### src/rtl/cmos_pkg.sv
// Shared types and default geometry for the OV7670 capture front end.
package cmos_pkg;

  localparam int unsigned H_PIXELS_DEF = 320;
  localparam int unsigned V_LINES_DEF  = 240;
  localparam int unsigned FRAME_PIXELS = H_PIXELS_DEF * V_LINES_DEF;
  localparam int unsigned ADDR_W       = $clog2(FRAME_PIXELS);

  typedef enum logic [1:0] {
    IDLE         = 2'd0,
    WAIT_VS_FALL = 2'd1,
    ACTIVE       = 2'd2
  } capture_state_t;

  typedef logic [11:0] rgb444_t;

  function automatic rgb444_t pack_rgb444(input logic [3:0] red, input logic [7:0] green_blue);
    return {red, green_blue};
  endfunction

endpackage

### src/rtl/cmos_sync_edge.sv
// N-bit multi-stage synchroniser with per-bit rise/fall detection on the
// synchronised output; all bits share the same delay so edges stay aligned.
module cmos_sync_edge #(
  parameter int unsigned WIDTH  = 1,
  parameter int unsigned STAGES = 2
) (
  input  logic             clk_i,
  input  logic             reset_i,
  input  logic [WIDTH-1:0] din,
  output logic [WIDTH-1:0] dout,
  output logic [WIDTH-1:0] rise,
  output logic [WIDTH-1:0] fall
);

  logic [WIDTH-1:0] stage_r [STAGES];
  logic [WIDTH-1:0] prev_r;

  // Synchroniser chain plus one extra flop holding the previous synchronised value.
  always_ff @(posedge clk_i) begin
    if (reset_i) begin
      for (int i = 0; i < int'(STAGES); i++) begin
        stage_r[i] <= '0;
      end
      prev_r <= '0;
    end else begin
      stage_r[0] <= din;
      for (int i = 1; i < int'(STAGES); i++) begin
        stage_r[i] <= stage_r[i-1];
      end
      prev_r <= stage_r[STAGES-1];
    end
  end

  assign dout = stage_r[STAGES-1];
  assign rise = dout & ~prev_r;
  assign fall = ~dout & prev_r;

endmodule

### src/rtl/cmos_pixel_capture.sv
// OV7670 pin capture: syncs sensor pins, pairs bytes into RGB444 pixels, emits windowed writes.
// Build option: TEST_PATTERN_EN replaces sensor data with a {col,row,col} pattern.
module cmos_pixel_capture
  import cmos_pkg::*;
#(
  parameter int unsigned H_PIXELS    = H_PIXELS_DEF,
  parameter int unsigned V_LINES     = V_LINES_DEF,
  parameter int unsigned SYNC_STAGES = 2
) (
  input  logic                                clk_i,
  input  logic                                reset_i,
  input  logic                                pclk_cmos_i,
  input  logic                                vsync_cmos_i,
  input  logic                                href_cmos_i,
  input  logic [7:0]                          pixel_data_cmos_i,
  input  logic                                capture_en_i,
  output logic                                pixel_valid_o,
  output rgb444_t                             pixel_data_o,
  output logic [$clog2(H_PIXELS*V_LINES)-1:0] pixel_address_o,
  output logic                                frame_done_o,
  output logic                                frame_error_o
);

  localparam int unsigned ADDR_BITS = $clog2(H_PIXELS * V_LINES);
  localparam int unsigned CNT_BITS  = ADDR_BITS + 1;
  localparam int unsigned COL_BITS  = $clog2(H_PIXELS + 1);
  localparam int unsigned ROW_BITS  = $clog2(V_LINES + 1);

  logic pclk_s, pclk_rise_s, pclk_fall_s;
  logic vsync_s, vsync_rise_s, vsync_fall_s;
  logic href_s, href_rise_s, href_fall_s;
  logic [7:0] data_s, data_rise_s, data_fall_s;

  cmos_sync_edge #(.WIDTH(1), .STAGES(SYNC_STAGES)) u_sync_pclk (
    .clk_i(clk_i), .reset_i(reset_i), .din(pclk_cmos_i),
    .dout(pclk_s), .rise(pclk_rise_s), .fall(pclk_fall_s));
  cmos_sync_edge #(.WIDTH(1), .STAGES(SYNC_STAGES)) u_sync_vsync (
    .clk_i(clk_i), .reset_i(reset_i), .din(vsync_cmos_i),
    .dout(vsync_s), .rise(vsync_rise_s), .fall(vsync_fall_s));
  cmos_sync_edge #(.WIDTH(1), .STAGES(SYNC_STAGES)) u_sync_href (
    .clk_i(clk_i), .reset_i(reset_i), .din(href_cmos_i),
    .dout(href_s), .rise(href_rise_s), .fall(href_fall_s));
  cmos_sync_edge #(.WIDTH(8), .STAGES(SYNC_STAGES)) u_sync_data (
    .clk_i(clk_i), .reset_i(reset_i), .din(pixel_data_cmos_i),
    .dout(data_s), .rise(data_rise_s), .fall(data_fall_s));

  logic unused_edges_s;
  assign unused_edges_s = ^{pclk_s, pclk_fall_s, vsync_s, href_rise_s, data_rise_s, data_fall_s};

  capture_state_t        state_r, state_next_s;
  logic [COL_BITS-1:0]   col_r;
  logic [ROW_BITS-1:0]   row_r;
  logic [ADDR_BITS-1:0]  next_addr_r;
  logic [CNT_BITS-1:0]   count_r, cnt_next_s;
  logic                  phase_r, odd_err_r, done_pend_r, err_pend_r;
  logic [3:0]            red_r;
  logic                  sample_s, pixel_done_s, in_window_s, accept_s;
  logic                  frame_start_s, frame_end_s;
  rgb444_t               pixel_word_s;

  assign sample_s      = (state_r == ACTIVE) && pclk_rise_s && href_s;
  assign pixel_done_s  = sample_s && phase_r;
  assign in_window_s   = (col_r < COL_BITS'(H_PIXELS)) && (row_r < ROW_BITS'(V_LINES));
  assign accept_s      = pixel_done_s && in_window_s;
  assign frame_start_s = (state_r == WAIT_VS_FALL) && vsync_fall_s;
  assign frame_end_s   = (state_r == ACTIVE) && vsync_rise_s;
  // Clipped pixels still count, so an over-long line shows up as a frame error.
  assign cnt_next_s    = (pixel_done_s && (count_r != {CNT_BITS{1'b1}})) ?
                         count_r + CNT_BITS'(1'b1) : count_r;

`ifdef TEST_PATTERN_EN
  logic [8:0] pat_col_s;
  logic [7:0] pat_row_s;
  logic       unused_pattern_s;
  assign pat_col_s        = 9'(col_r);
  assign pat_row_s        = 8'(row_r);
  assign pixel_word_s     = {pat_col_s[8:5], pat_row_s[7:4], pat_col_s[3:0]};
  assign unused_pattern_s = ^{red_r, data_s};
`else
  assign pixel_word_s = pack_rgb444(red_r, data_s);
`endif

  // Capture state register.
  always_ff @(posedge clk_i) begin
    if (reset_i) begin
      state_r <= IDLE;
    end else begin
      state_r <= state_next_s;
    end
  end

  // Next-state logic: frames are bracketed by VSYNC pulses, enable checked only at the boundary.
  always_comb begin
    state_next_s = state_r;
    case (state_r)
      IDLE: begin
        if (capture_en_i && vsync_rise_s) state_next_s = WAIT_VS_FALL;
        else                              state_next_s = IDLE;
      end
      WAIT_VS_FALL: begin
        if (vsync_fall_s) state_next_s = ACTIVE;
        else              state_next_s = WAIT_VS_FALL;
      end
      ACTIVE: begin
        if (vsync_rise_s) begin
          if (capture_en_i) state_next_s = WAIT_VS_FALL;
          else              state_next_s = IDLE;
        end else begin
          state_next_s = ACTIVE;
        end
      end
      default: state_next_s = IDLE;
    endcase
  end

  // Byte pairing, window counters, address generation and frame status.
  always_ff @(posedge clk_i) begin
    if (reset_i) begin
      col_r           <= '0;
      row_r           <= '0;
      next_addr_r     <= '0;
      count_r         <= '0;
      phase_r         <= 1'b0;
      odd_err_r       <= 1'b0;
      red_r           <= 4'h0;
      done_pend_r     <= 1'b0;
      err_pend_r      <= 1'b0;
      pixel_valid_o   <= 1'b0;
      pixel_data_o    <= 12'h000;
      pixel_address_o <= '0;
      frame_done_o    <= 1'b0;
      frame_error_o   <= 1'b0;
    end else begin
      pixel_valid_o <= accept_s;
      done_pend_r   <= frame_end_s;
      frame_done_o  <= done_pend_r;
      if (accept_s) begin
        pixel_data_o    <= pixel_word_s;
        pixel_address_o <= next_addr_r;
        next_addr_r     <= next_addr_r + ADDR_BITS'(1'b1);
      end
      if (frame_start_s) begin
        col_r       <= '0;
        row_r       <= '0;
        next_addr_r <= '0;
        count_r     <= '0;
        phase_r     <= 1'b0;
        odd_err_r   <= 1'b0;
      end else if (state_r == ACTIVE) begin
        count_r <= cnt_next_s;
        if (href_fall_s) begin
          if (row_r < ROW_BITS'(V_LINES)) row_r <= row_r + ROW_BITS'(1'b1);
          col_r   <= '0;
          phase_r <= 1'b0;
          if (phase_r) odd_err_r <= 1'b1;
        end else if (sample_s) begin
          if (!phase_r) begin
            red_r   <= data_s[3:0];
            phase_r <= 1'b1;
          end else begin
            phase_r <= 1'b0;
            if (col_r < COL_BITS'(H_PIXELS)) col_r <= col_r + COL_BITS'(1'b1);
          end
        end
      end
      if (frame_end_s) begin
        err_pend_r <= (cnt_next_s != CNT_BITS'(H_PIXELS * V_LINES)) || odd_err_r;
      end
      if (done_pend_r) begin
        frame_error_o <= err_pend_r;
      end
    end
  end

endmodule

### config.mk
export PLATFORM = ihp-sg13g2
export DESIGN_NAME = cmos_pixel_capture
export DESIGN_NICKNAME = d
export VERILOG_FILES = /design/src/rtl/cmos_pkg.sv /design/src/rtl/cmos_sync_edge.sv /design/src/rtl/cmos_pixel_capture.sv
export SDC_FILE = /design/constraint.sdc
export NUM_CORES = 1
export LEC_CHECK = 0
export BUFFER_PORTS_ARGS = -buffer_cell sg13g2_buf_4
export CAP_MARGIN = 40
export CELL_PAD_IN_SITES_DETAIL_PLACEMENT = 0
export CELL_PAD_IN_SITES_GLOBAL_PLACEMENT = 2
export CORE_MARGIN = 20
export CORE_UTILIZATION = 44
export CTS_CLUSTER_SIZE = 6
export DETAILED_ROUTE_END_ITERATION = 12
export GPL_TIMING_DRIVEN = 1
export PLACE_DENSITY_LB_ADDON = 0.12
export SYNTH_ARGS = -nofsm -noshare
export SYNTH_HDL_FRONTEND = slang
export SYNTH_SLANG_ARGS = --single-unit
### constraint.sdc
create_clock -name clk_i -period 4.1 [get_ports clk_i]
set_input_delay 0.205 -clock clk_i [delete_from_list [all_inputs] [get_ports clk_i]]
set_output_delay 0.205 -clock clk_i [all_outputs]
set_load 0.1 [all_outputs]
; ---- Word-level counts from Yosys, hierarchy flattened
; Memories as Yosys holds them, arrays and structs flattened.
; Index checks and enable logic that the tools add are counted.
[op_classes]
bitwise = 19
add_sub_neg = 4
eq_ne = 4
reduce_logical = 20
order_cmp = 2
muxes = 24
[ops]
columns = op, n
row1 = two-way mux 9 bit, 4
row2 = adder 18 x 1 -> 18 bit (second input constant), 1
row3 = two-way mux 18 bit, 1
row4 = != test 18 x 17 -> 1 bit (second input constant), 1
row5 = != test 18 bit (second input constant), 1
row6 = adder 17 x 1 -> 17 bit (second input constant), 1
row7 = two-way mux 8 bit, 2
row8 = two-way mux 1 bit, 14
row9 = adder 9 x 1 -> 9 bit (second input constant), 1
row10 = logical AND 1 bit, 9
row11 = less-than comparator 9 bit (second input constant), 1
row12 = adder 8 x 1 -> 8 bit (second input constant), 1
row13 = less-than comparator 8 bit (second input constant), 1
row14 = OR 1 bit, 8
row15 = inverter 1 bit, 7
row16 = case mux 2 bit (3 select lines), 1
row17 = AND reduction 3 bit, 2
row18 = nonzero test 2 bit, 3
row19 = AND reduction 5 bit, 1
row20 = AND 1 bit, 4
row21 = two-way mux 2 bit, 2
row22 = AND reduction 4 bit, 1
row23 = equality test 2 x 1 -> 1 bit (second input constant), 1
row24 = equality test 2 bit (second input constant), 1
row25 = 4 further kinds, 4
[word_totals]
regBits = 97
word_cells = 95
mem_bits_rw = 22
inputBits = 14
output_inout_bits = 32
mem_count = 4
[memory_table]
columns = name, words, word_bits, read_ports, rd_clocked_by_memory_dff, write_ports, line_no
row1 = u_sync_data.stage_r, 2, 8, 2, 0, 2, cmos_sync_edge.sv:15  ; logic [WIDTH-1:0] stage_r [STAGES];
row2 = u_sync_href.stage_r, 2, 1, 2, 0, 2, cmos_sync_edge.sv:15
row3 = u_sync_pclk.stage_r, 2, 1, 2, 0, 2, cmos_sync_edge.sv:15
row4 = u_sync_vsync.stage_r, 2, 1, 2, 0, 2, cmos_sync_edge.sv:15

; ---- Longest topological paths before layout
; Gate-level depths: netlist of the first run.
[depth]
ltp_word = 9
mapped_depth = 9

; ---- By module
; From an unflattened synthesis of the first run, not the netlist that was laid out.
[unflattened]
cells_unflattened = 546
area_unflattened_um2 = 10329.4
[by_module_without_submodules]
columns = mod, instances, cells_per_inst, area_per_inst_um2
row1 = cmos_pixel_capture, 1, 443, 7885.4
row2 = cmos_sync_edge at u_sync_data, 1, 76, 1812.6
row3 = cmos_sync_edge at u_sync_href ..., 3, 9, 210.5

; ---- Worst setup path after synthesis of the first run
; No wires, ideal clock.
[synth_timing]
path_kind = reg2reg
startpoint = memory u_sync_href.stage_r[1][0], in the netlist u_sync_href.stage_r[0][1]
endpoint = register next_addr_r[12]
t_arrival_ns = 1.251
setup_slack_ns = 2.722
stages_incl_launch_ff = 10
setup_ns = 0.127
synth_period_minus_slack_ns = 1.378
n_path_buf = 3
cell_sequence = dfrbpq_1 > nand3b_1 > buf_4 > or2_1 > buf_4 > nor4_2 > nand4_1 > buf_4 > or4_1 > o21ai_1
[synth_rtl]
columns = item, line_no
row1 = from (decl), cmos_sync_edge.sv:15
row2 = to (signal assigned), cmos_pixel_capture.sv:140  ; next_addr_r <= next_addr_r + ADDR_BITS'(1'b1);
row3 = to (decl), cmos_pixel_capture.sv:53  ; logic [ADDR_BITS-1:0] next_addr_r;

==> flow_summary_export.csv, run 1 <==
group,metric,value,unit
outcome,status,"finished, violations left",
outcome,violations,"max-fanout violations",
job,drv_cap,0,
layout,seqCellArea,5830,um^2
timing,min_period,1.794,ns
timing,finalHoldViolCount,0,
worst_setup_path,ff2ff_path_depth,6,
worst_setup_path,worst_path_max_delay_cell,"nand4_1",
timing,fin_crit_sh,43.74,%
pwr,clockPowerShare,49.6,%
global_routing,grt_max_degree,17,
floorplanning,die_h,189.0,um
worst_setup_path,cp.required,4.32,ns
timing,tns,0,ns
place,finalWeightedCongestion,0.5009,
place,dp_cells,695,
routing,drc,0,
synthesis,synth_ff_type,"dfrbpq_1",
layout,drive_gt1_share,13.07,%
global_routing,first_global_vias,4103,
place,port_buffers,45,
worst_setup_path,crit_type,"reg -> reg",
worst_setup_path,crit_start,"u_sync_href.stage_r[0][1]$_SDFF_PP0_",
clocking,postCtsSetupBuffers,0,
hold_path,holdCritPathClass,"in -> reg",
floorplanning,ios,46,
clocking,clk_pin_slew_worst_paths,0.02,ns
worst_setup_path,r2r_start,"u_sync_href.stage_r[0][1]$_SDFF_PP0_",
synthesis,yosysWarnings,1,
layout,syn_to_final_growth,32.05,%
pwr,leakage,605.5,nW
pwr,p_switching,479.7,uW
floorplanning,tap_cells,0,
global_routing,grt_pass1_wl,25.44,mm
worst_setup_path,path_cells,"nand3b_1 -> or2_1 -> nor4_2 -> nand4_1 -> or4_1 -> o21ai_1",
synthesis,synth-seq-cells,119,
layout,nets,772,
worst_setup_path,reg2reg_slack,2.31,ns
layout,multiInputGateArea,3567,um^2
routing,vias,3898,
pwr,finalPower,3.246,mW
pwr,combPwrFrac,1.5,%
clocking,htree_levels,5,
pwr,powerDensity,251.6,nW/um^2
worst_setup_path,arrival,2.02,ns
global_routing,antenna_found_initial,0,
timing,setup-violations-final,0,
timing,fanout_violations,1,
synthesis,netlist_area,9771,um^2
timing,rsz0062_at_grt,"false",
clocking,root_buffer,"buf_8",
pwr,p_int,2.765,mW
routing,drtAntennaViolNets,0,
routing,wl_per_cell,20.54,um
clocking,cts_buffers,49,
floorplanning,die_w,189.0,um
worst_setup_path,critPathLaunchType,"flip-flop",
floorplanning,core,21370,um^2
layout,fin_area,12900,um^2
clocking,cts_num_sinks,119,
floorplanning,num_rows,38,
layout,num-fill-cells,1123,
timing,maxSlewViolCount,0,
routing,wl,15.71,mm
global_routing,grt_overflow,0,
global_routing,grt_use_total,6.144,%
timing,maxSlewHeadroom,80.48,%
timing,clock-skew-final,0.004602,ns
synthesis,syn_inst,539,
layout,fin_cells,765,
timing,fmax,557.6,MHz
worst_setup_path,end_kind,"flip-flop",
layout,antenna_cells,0,
place,placed_area,11150,um^2
synthesis,ys_types,33,
layout,final_util,60.37,%
worst_setup_path,max_stage_delay,0.32,ns
routing,first_pass_iters,4,
floorplanning,die-area,35730,um^2
clocking,clk_latency,0.36,ns
timing,tightest_slew,0.4895,ns
pwr,vdd_drop_max,4143,uV
routing,via_per_inst,5.095,
clocking,cts.path.max_buffers,3,
synthesis,avgSynthCellArea,18.13,um^2
worst_setup_path,cp-endpoint,"next_addr_r[13]$_SDFFE_PP0P_",
pwr,p_seq_share,48.9,%
worst_setup_path,cp_max_fo,7,
synthesis,ys_seq_area_share,59.67,%
place,hpwl,11.28,mm
clocking,cts_tree,"built",
routing,drt-initial-drc-count,163,
pwr,swShare,14.78,%
floorplanning,initial_core_util,45.71,%
worst_setup_path,reg2reg_to,"next_addr_r[13]$_SDFFE_PP0P_",
[per-layer routing]
metal   part of all wire, %  track usage [%]  vias to the layer above  routed length [um]
Metal1                    -                -                     2205                   -
Metal2                   55            15.51                     1667                8702
Metal3                   43            9.713                       26                6829
Metal4                  1.1                0                        0                 180
Metal5                    0                0                        -                   0
[worst min-delay path by stage]
stage,start,endpoint,cells after the start
final,capture_en_i,state_r[0]$_SDFF_PP0_,5
after global routing,capture_en_i,state_r[0]$_SDFF_PP0_,5
after CTS,capture_en_i,state_r[0]$_SDFF_PP0_,5
after detailed placement,u_sync_data.stage_r[0][0]$_SDFF_PP0_,u_sync_data.stage_r[0][8]$_SDFF_PP0_,1
after global placement,u_sync_data.stage_r[0][1]$_SDFF_PP0_,u_sync_data.stage_r[0][9]$_SDFF_PP0_,1
after floorplan,u_sync_data.stage_r[0][2]$_SDFF_PP0_,u_sync_data.stage_r[0][10]$_SDFF_PP0_,1
[synth_stat cells, types with 5 or more instances]
library cell / instances / share of area [%]
nor4_1: 5 / 0.56
nand3_1: 12 / 1.1
buf_1: 20 / 1.5
dfrbpq_1: 119 / 60
and4_1: 7 / 1.0
nor3_1: 14 / 1.3
xor2_1: 22 / 3.3
and3_1: 6 / 0.78
inv_1: 12 / 0.67
nand4_1: 17 / 1.9
nor2_1: 64 / 4.8
nand2_1: 85 / 6.3
xnor2_1: 20 / 3.0
buf_4: 5 / 0.74
nor2b_1: 31 / 2.9
o21ai_1: 7 / 0.65
a21oi_1: 47 / 4.4
nand2b_1: 13 / 1.2
and2_1: 7 / 0.65
[what timing repair did]
action,in CTS,in global routing
endpoints found under the setup margin,0,0
hold buffers,12,0
hold endpoints to repair,11,0
gates resized for setup,0,0
[sequential cells by signal (all words and copies together) (netlist names), 4 cells and up]
name / cells
col_r: 9
count_r: 18
next_addr_r: 17
pixel_address_o: 17
pixel_data_o: 12
red_r: 4
row_r: 8
u_sync_data.stage_r: 16
[power groups by stage]
stage                     combinational, mW  clock [mW]  sequential, mW
after floorplan                      0.0270           0            1.60
after global placement               0.0395           0            1.60
after detailed placement             0.0398           0            1.60
after CTS                            0.0469        1.63            1.59
after global routing                 0.0552        1.69            1.59
final                                0.0484        1.61            1.59
[area by class of cell]
type	count	area share, %
sequential	119	45.18
clock inverter	9	0.3797
inverter	12	0.5063
clock buffer	49	11.66
tie	119	6.694
multi-input combinational	376	27.65
timing repair buffer	81	7.931
[kinds of logic (layout without fill, tap and decap cells)]
kind of cell,after synthesis,count (layout),synth area share [%]
buf+inv,43,151,3.751
xor+xnor,42,42,6.240
compound gates,57,57,5.385
flops,119,119,59.67
other cells,1,119,0.07428
mux,1,1,0.1857
simple gates,276,276,24.70
[critical path: cells and delay by family, from the launching register on]
family	cells	cell delay, ns
flops	1	0.23
simple gates	5	1.37
compound gates	1	0.06
[placed cells by master, fill, tap and decap left out, types with 12 or more instances in the layout]
cell,count
a21oi_1,47
buf_1,24
buf_16,16
buf_4,45
buf_8,33
dfrbpq_1,119
dlygate4sd3_1,12
inv_1,21
nand2_1,85
nand2b_1,13
nand3_1,12
nand4_1,17
nor2_1,64
nor2b_1,31
nor3_1,14
tiehi,119
xnor2_1,20
xor2_1,22
[through the flow]
step	hold WS (ns)	worst slack, ns
after global placement	0.2477	2.411
final	0.1544	2.306
after floorplan	0.2464	2.722
after CTS	0.1474	2.315
after global routing	0.1639	2.189
after detailed placement	0.2478	2.335
No activity file was read; power rests on OpenSTA's default activity.
==> inputs of run 2 (changes only) <==
CORE_UTILIZATION = 41   (was 44)
clock period = 1.84 ns   (was 4.1 ns; I/O delays follow)
==> flow_summary_export.csv, run 2 (synthesis gave the netlist of run 1 again) <==
group,metric,value,unit
worst_setup_path,critPathLaunchType,"flip-flop",
worst_setup_path,end_kind,"flip-flop",
routing,drc,0,
timing,min_period,1.632,ns
place,placed_area,11220,um^2
clocking,cts_num_sinks,119,
floorplanning,die_w,194.4,um
layout,final_util,55.73,%
global_routing,grt_use_total,6.075,%
timing,tightest_slew,0.4666,ns
global_routing,grt_overflow,0,
clocking,postCtsSetupBuffers,0,
timing,maxSlewHeadroom,81.39,%
timing,fin_crit_sh,88.69,%
routing,first_pass_iters,4,
place,dpl_worst_slack,0.1943,ns
outcome,violations,"max-fanout violations",
hold_path,holdCritPathClass,"in -> reg",
hold_path,hold-path-cell-count,5,
outcome,status,"finished, violations left",
timing,maxSlewViolCount,0,
timing,clock-skew-final,0.004542,ns
routing,drtAntennaViolNets,0,
pwr,vdd_drop_max,6587,uV
clocking,clk_latency,0.36,ns
timing,fmax,612.8,MHz
timing,rsz0062_at_grt,"false",
layout,antenna_cells,0,
clocking,cts_buffers,49,
floorplanning,initial_core_util,41.94,%
timing,setup_ws,0.2081,ns
place,port_buffers,45,
floorplanning,ios,46,
global_routing,first_global_vias,4234,
worst_setup_path,cp.required,2.08,ns
worst_setup_path,arrival,1.87,ns
timing,setup-violations-final,0,
global_routing,grt_pass1_wl,26.27,mm
floorplanning,die-area,37780,um^2
routing,via_per_inst,5.114,
global_routing,grt_max_degree,17,
clocking,cts.path.max_buffers,3,
layout,num-fill-cells,1237,
routing,vias,3953,
layout,fin_area,12980,um^2
clocking,cts_resized,0,
floorplanning,die_h,194.4,um
layout,syn_to_final_growth,32.89,%
pwr,leakage,732.3,nW
pwr,finalPower,7.247,mW
layout,most-common-layout-cells,"dfrbpq_1 (119), tiehi (119), nand2_1 (85)",
clocking,clk_pin_slew_worst_paths,0.02,ns
floorplanning,num_rows,40,
worst_setup_path,ff2ff_path_depth,6,
routing,drt-initial-drc-count,151,
layout,nets,780,
place,hpwl,11.80,mm
routing,wl_per_cell,20.65,um
global_routing,antenna_found_initial,0,
clocking,root_buffer,"buf_8",
place,finalWeightedCongestion,0.5087,
layout,largest_reg_flops,18,
job,drv_cap,0,
clocking,htree_levels,5,
worst_setup_path,crit_type,"reg -> reg",
worst_setup_path,cp_max_fo,7,
timing,finalHoldViolCount,0,
floorplanning,tap_cells,0,
layout,top_regs,"count_r: 18 flops, next_addr_r: 17 flops, pixel_address_o: 17 flops",
pwr,powerDensity,558.2,nW/um^2
floorplanning,core,23300,um^2
timing,fanout_violations,1,
timing,tns,0,ns
clocking,cts_tree,"built",
layout,top_register,"count_r",
layout,drive_gt1_share,13.58,%
routing,wl,15.96,mm
## run 2: cell types whose count changed in the layout (fill, tap and decap cells not counted)
cell | before | now
buf_1 | 24 | 26
buf_2 | 0 | 4
buf_4 | 45 | 46
dlygate4sd3_1 | 12 | 13
## run 2: stage by stage
stage	hold WS, ns	instances
floorplan	0.1821	657
global placement	0.2451	701
detailed placement	0.2467	702
CTS	0.007929	773
global route	0.04738	773
finish	0.02581	773
## run 2: critical path: stages (launching register included)
cell and delay (ns):
dfrbpq_1 0.22, nand3b_1 0.30, nor4_2 0.36, and3_1 0.27
nand3_1 0.10, a221oi_1 0.17, a21oi_1 0.09
## run 2: worst paths after layout
path / startpoint / endpoint / slack (ns)
worst max-delay path: u_sync_href.stage_r[0][1]$_SDFF_PP0_ / err_pend_r$_SDFFE_PP0P_ / 0.21
worst min-delay path: capture_en_i / state_r[0]$_SDFF_PP0_ / 0.03
worst max register to register: u_sync_href.stage_r[0][1]$_SDFF_PP0_ / err_pend_r$_SDFFE_PP0P_ / 0.21
worst min register to register: u_sync_data.stage_r[0][2]$_SDFF_PP0_ / u_sync_data.stage_r[0][10]$_SDFF_PP0_ / 0.26
## run 2: final cells by class
type	instances	area (um^2)	share of cell area (%)
clock inverters	9	48.99	0.3773
tie cells	119	863.7	6.652
inverters	12	65.32	0.5031
flip-flops and latches	119	5830	44.90
multi-input cells	376	3567	27.47
repair buffers	89	1105	8.510
clock buffers	49	1504	11.58
## run 2: power breakdown
part / internal [mW] / switching (mW)
clock network: 2.59 / 1.01
registers: 3.53 / 0.00549
logic: 0.0473 / 0.0639
## run 2: routing by layer
metal	GRT usage, %	up-vias	wire [um]
Metal1	-	2232	-
Metal2	15.46	1705	9115
Metal3	9.481	16	6779
Metal4	0	0	66
Metal5	0	-	0
## run 2: repair_timing
action,in CTS,in global routing
endpoints found under the setup margin,0,0
hold endpoints to repair,13,0
hold buffers,13,0
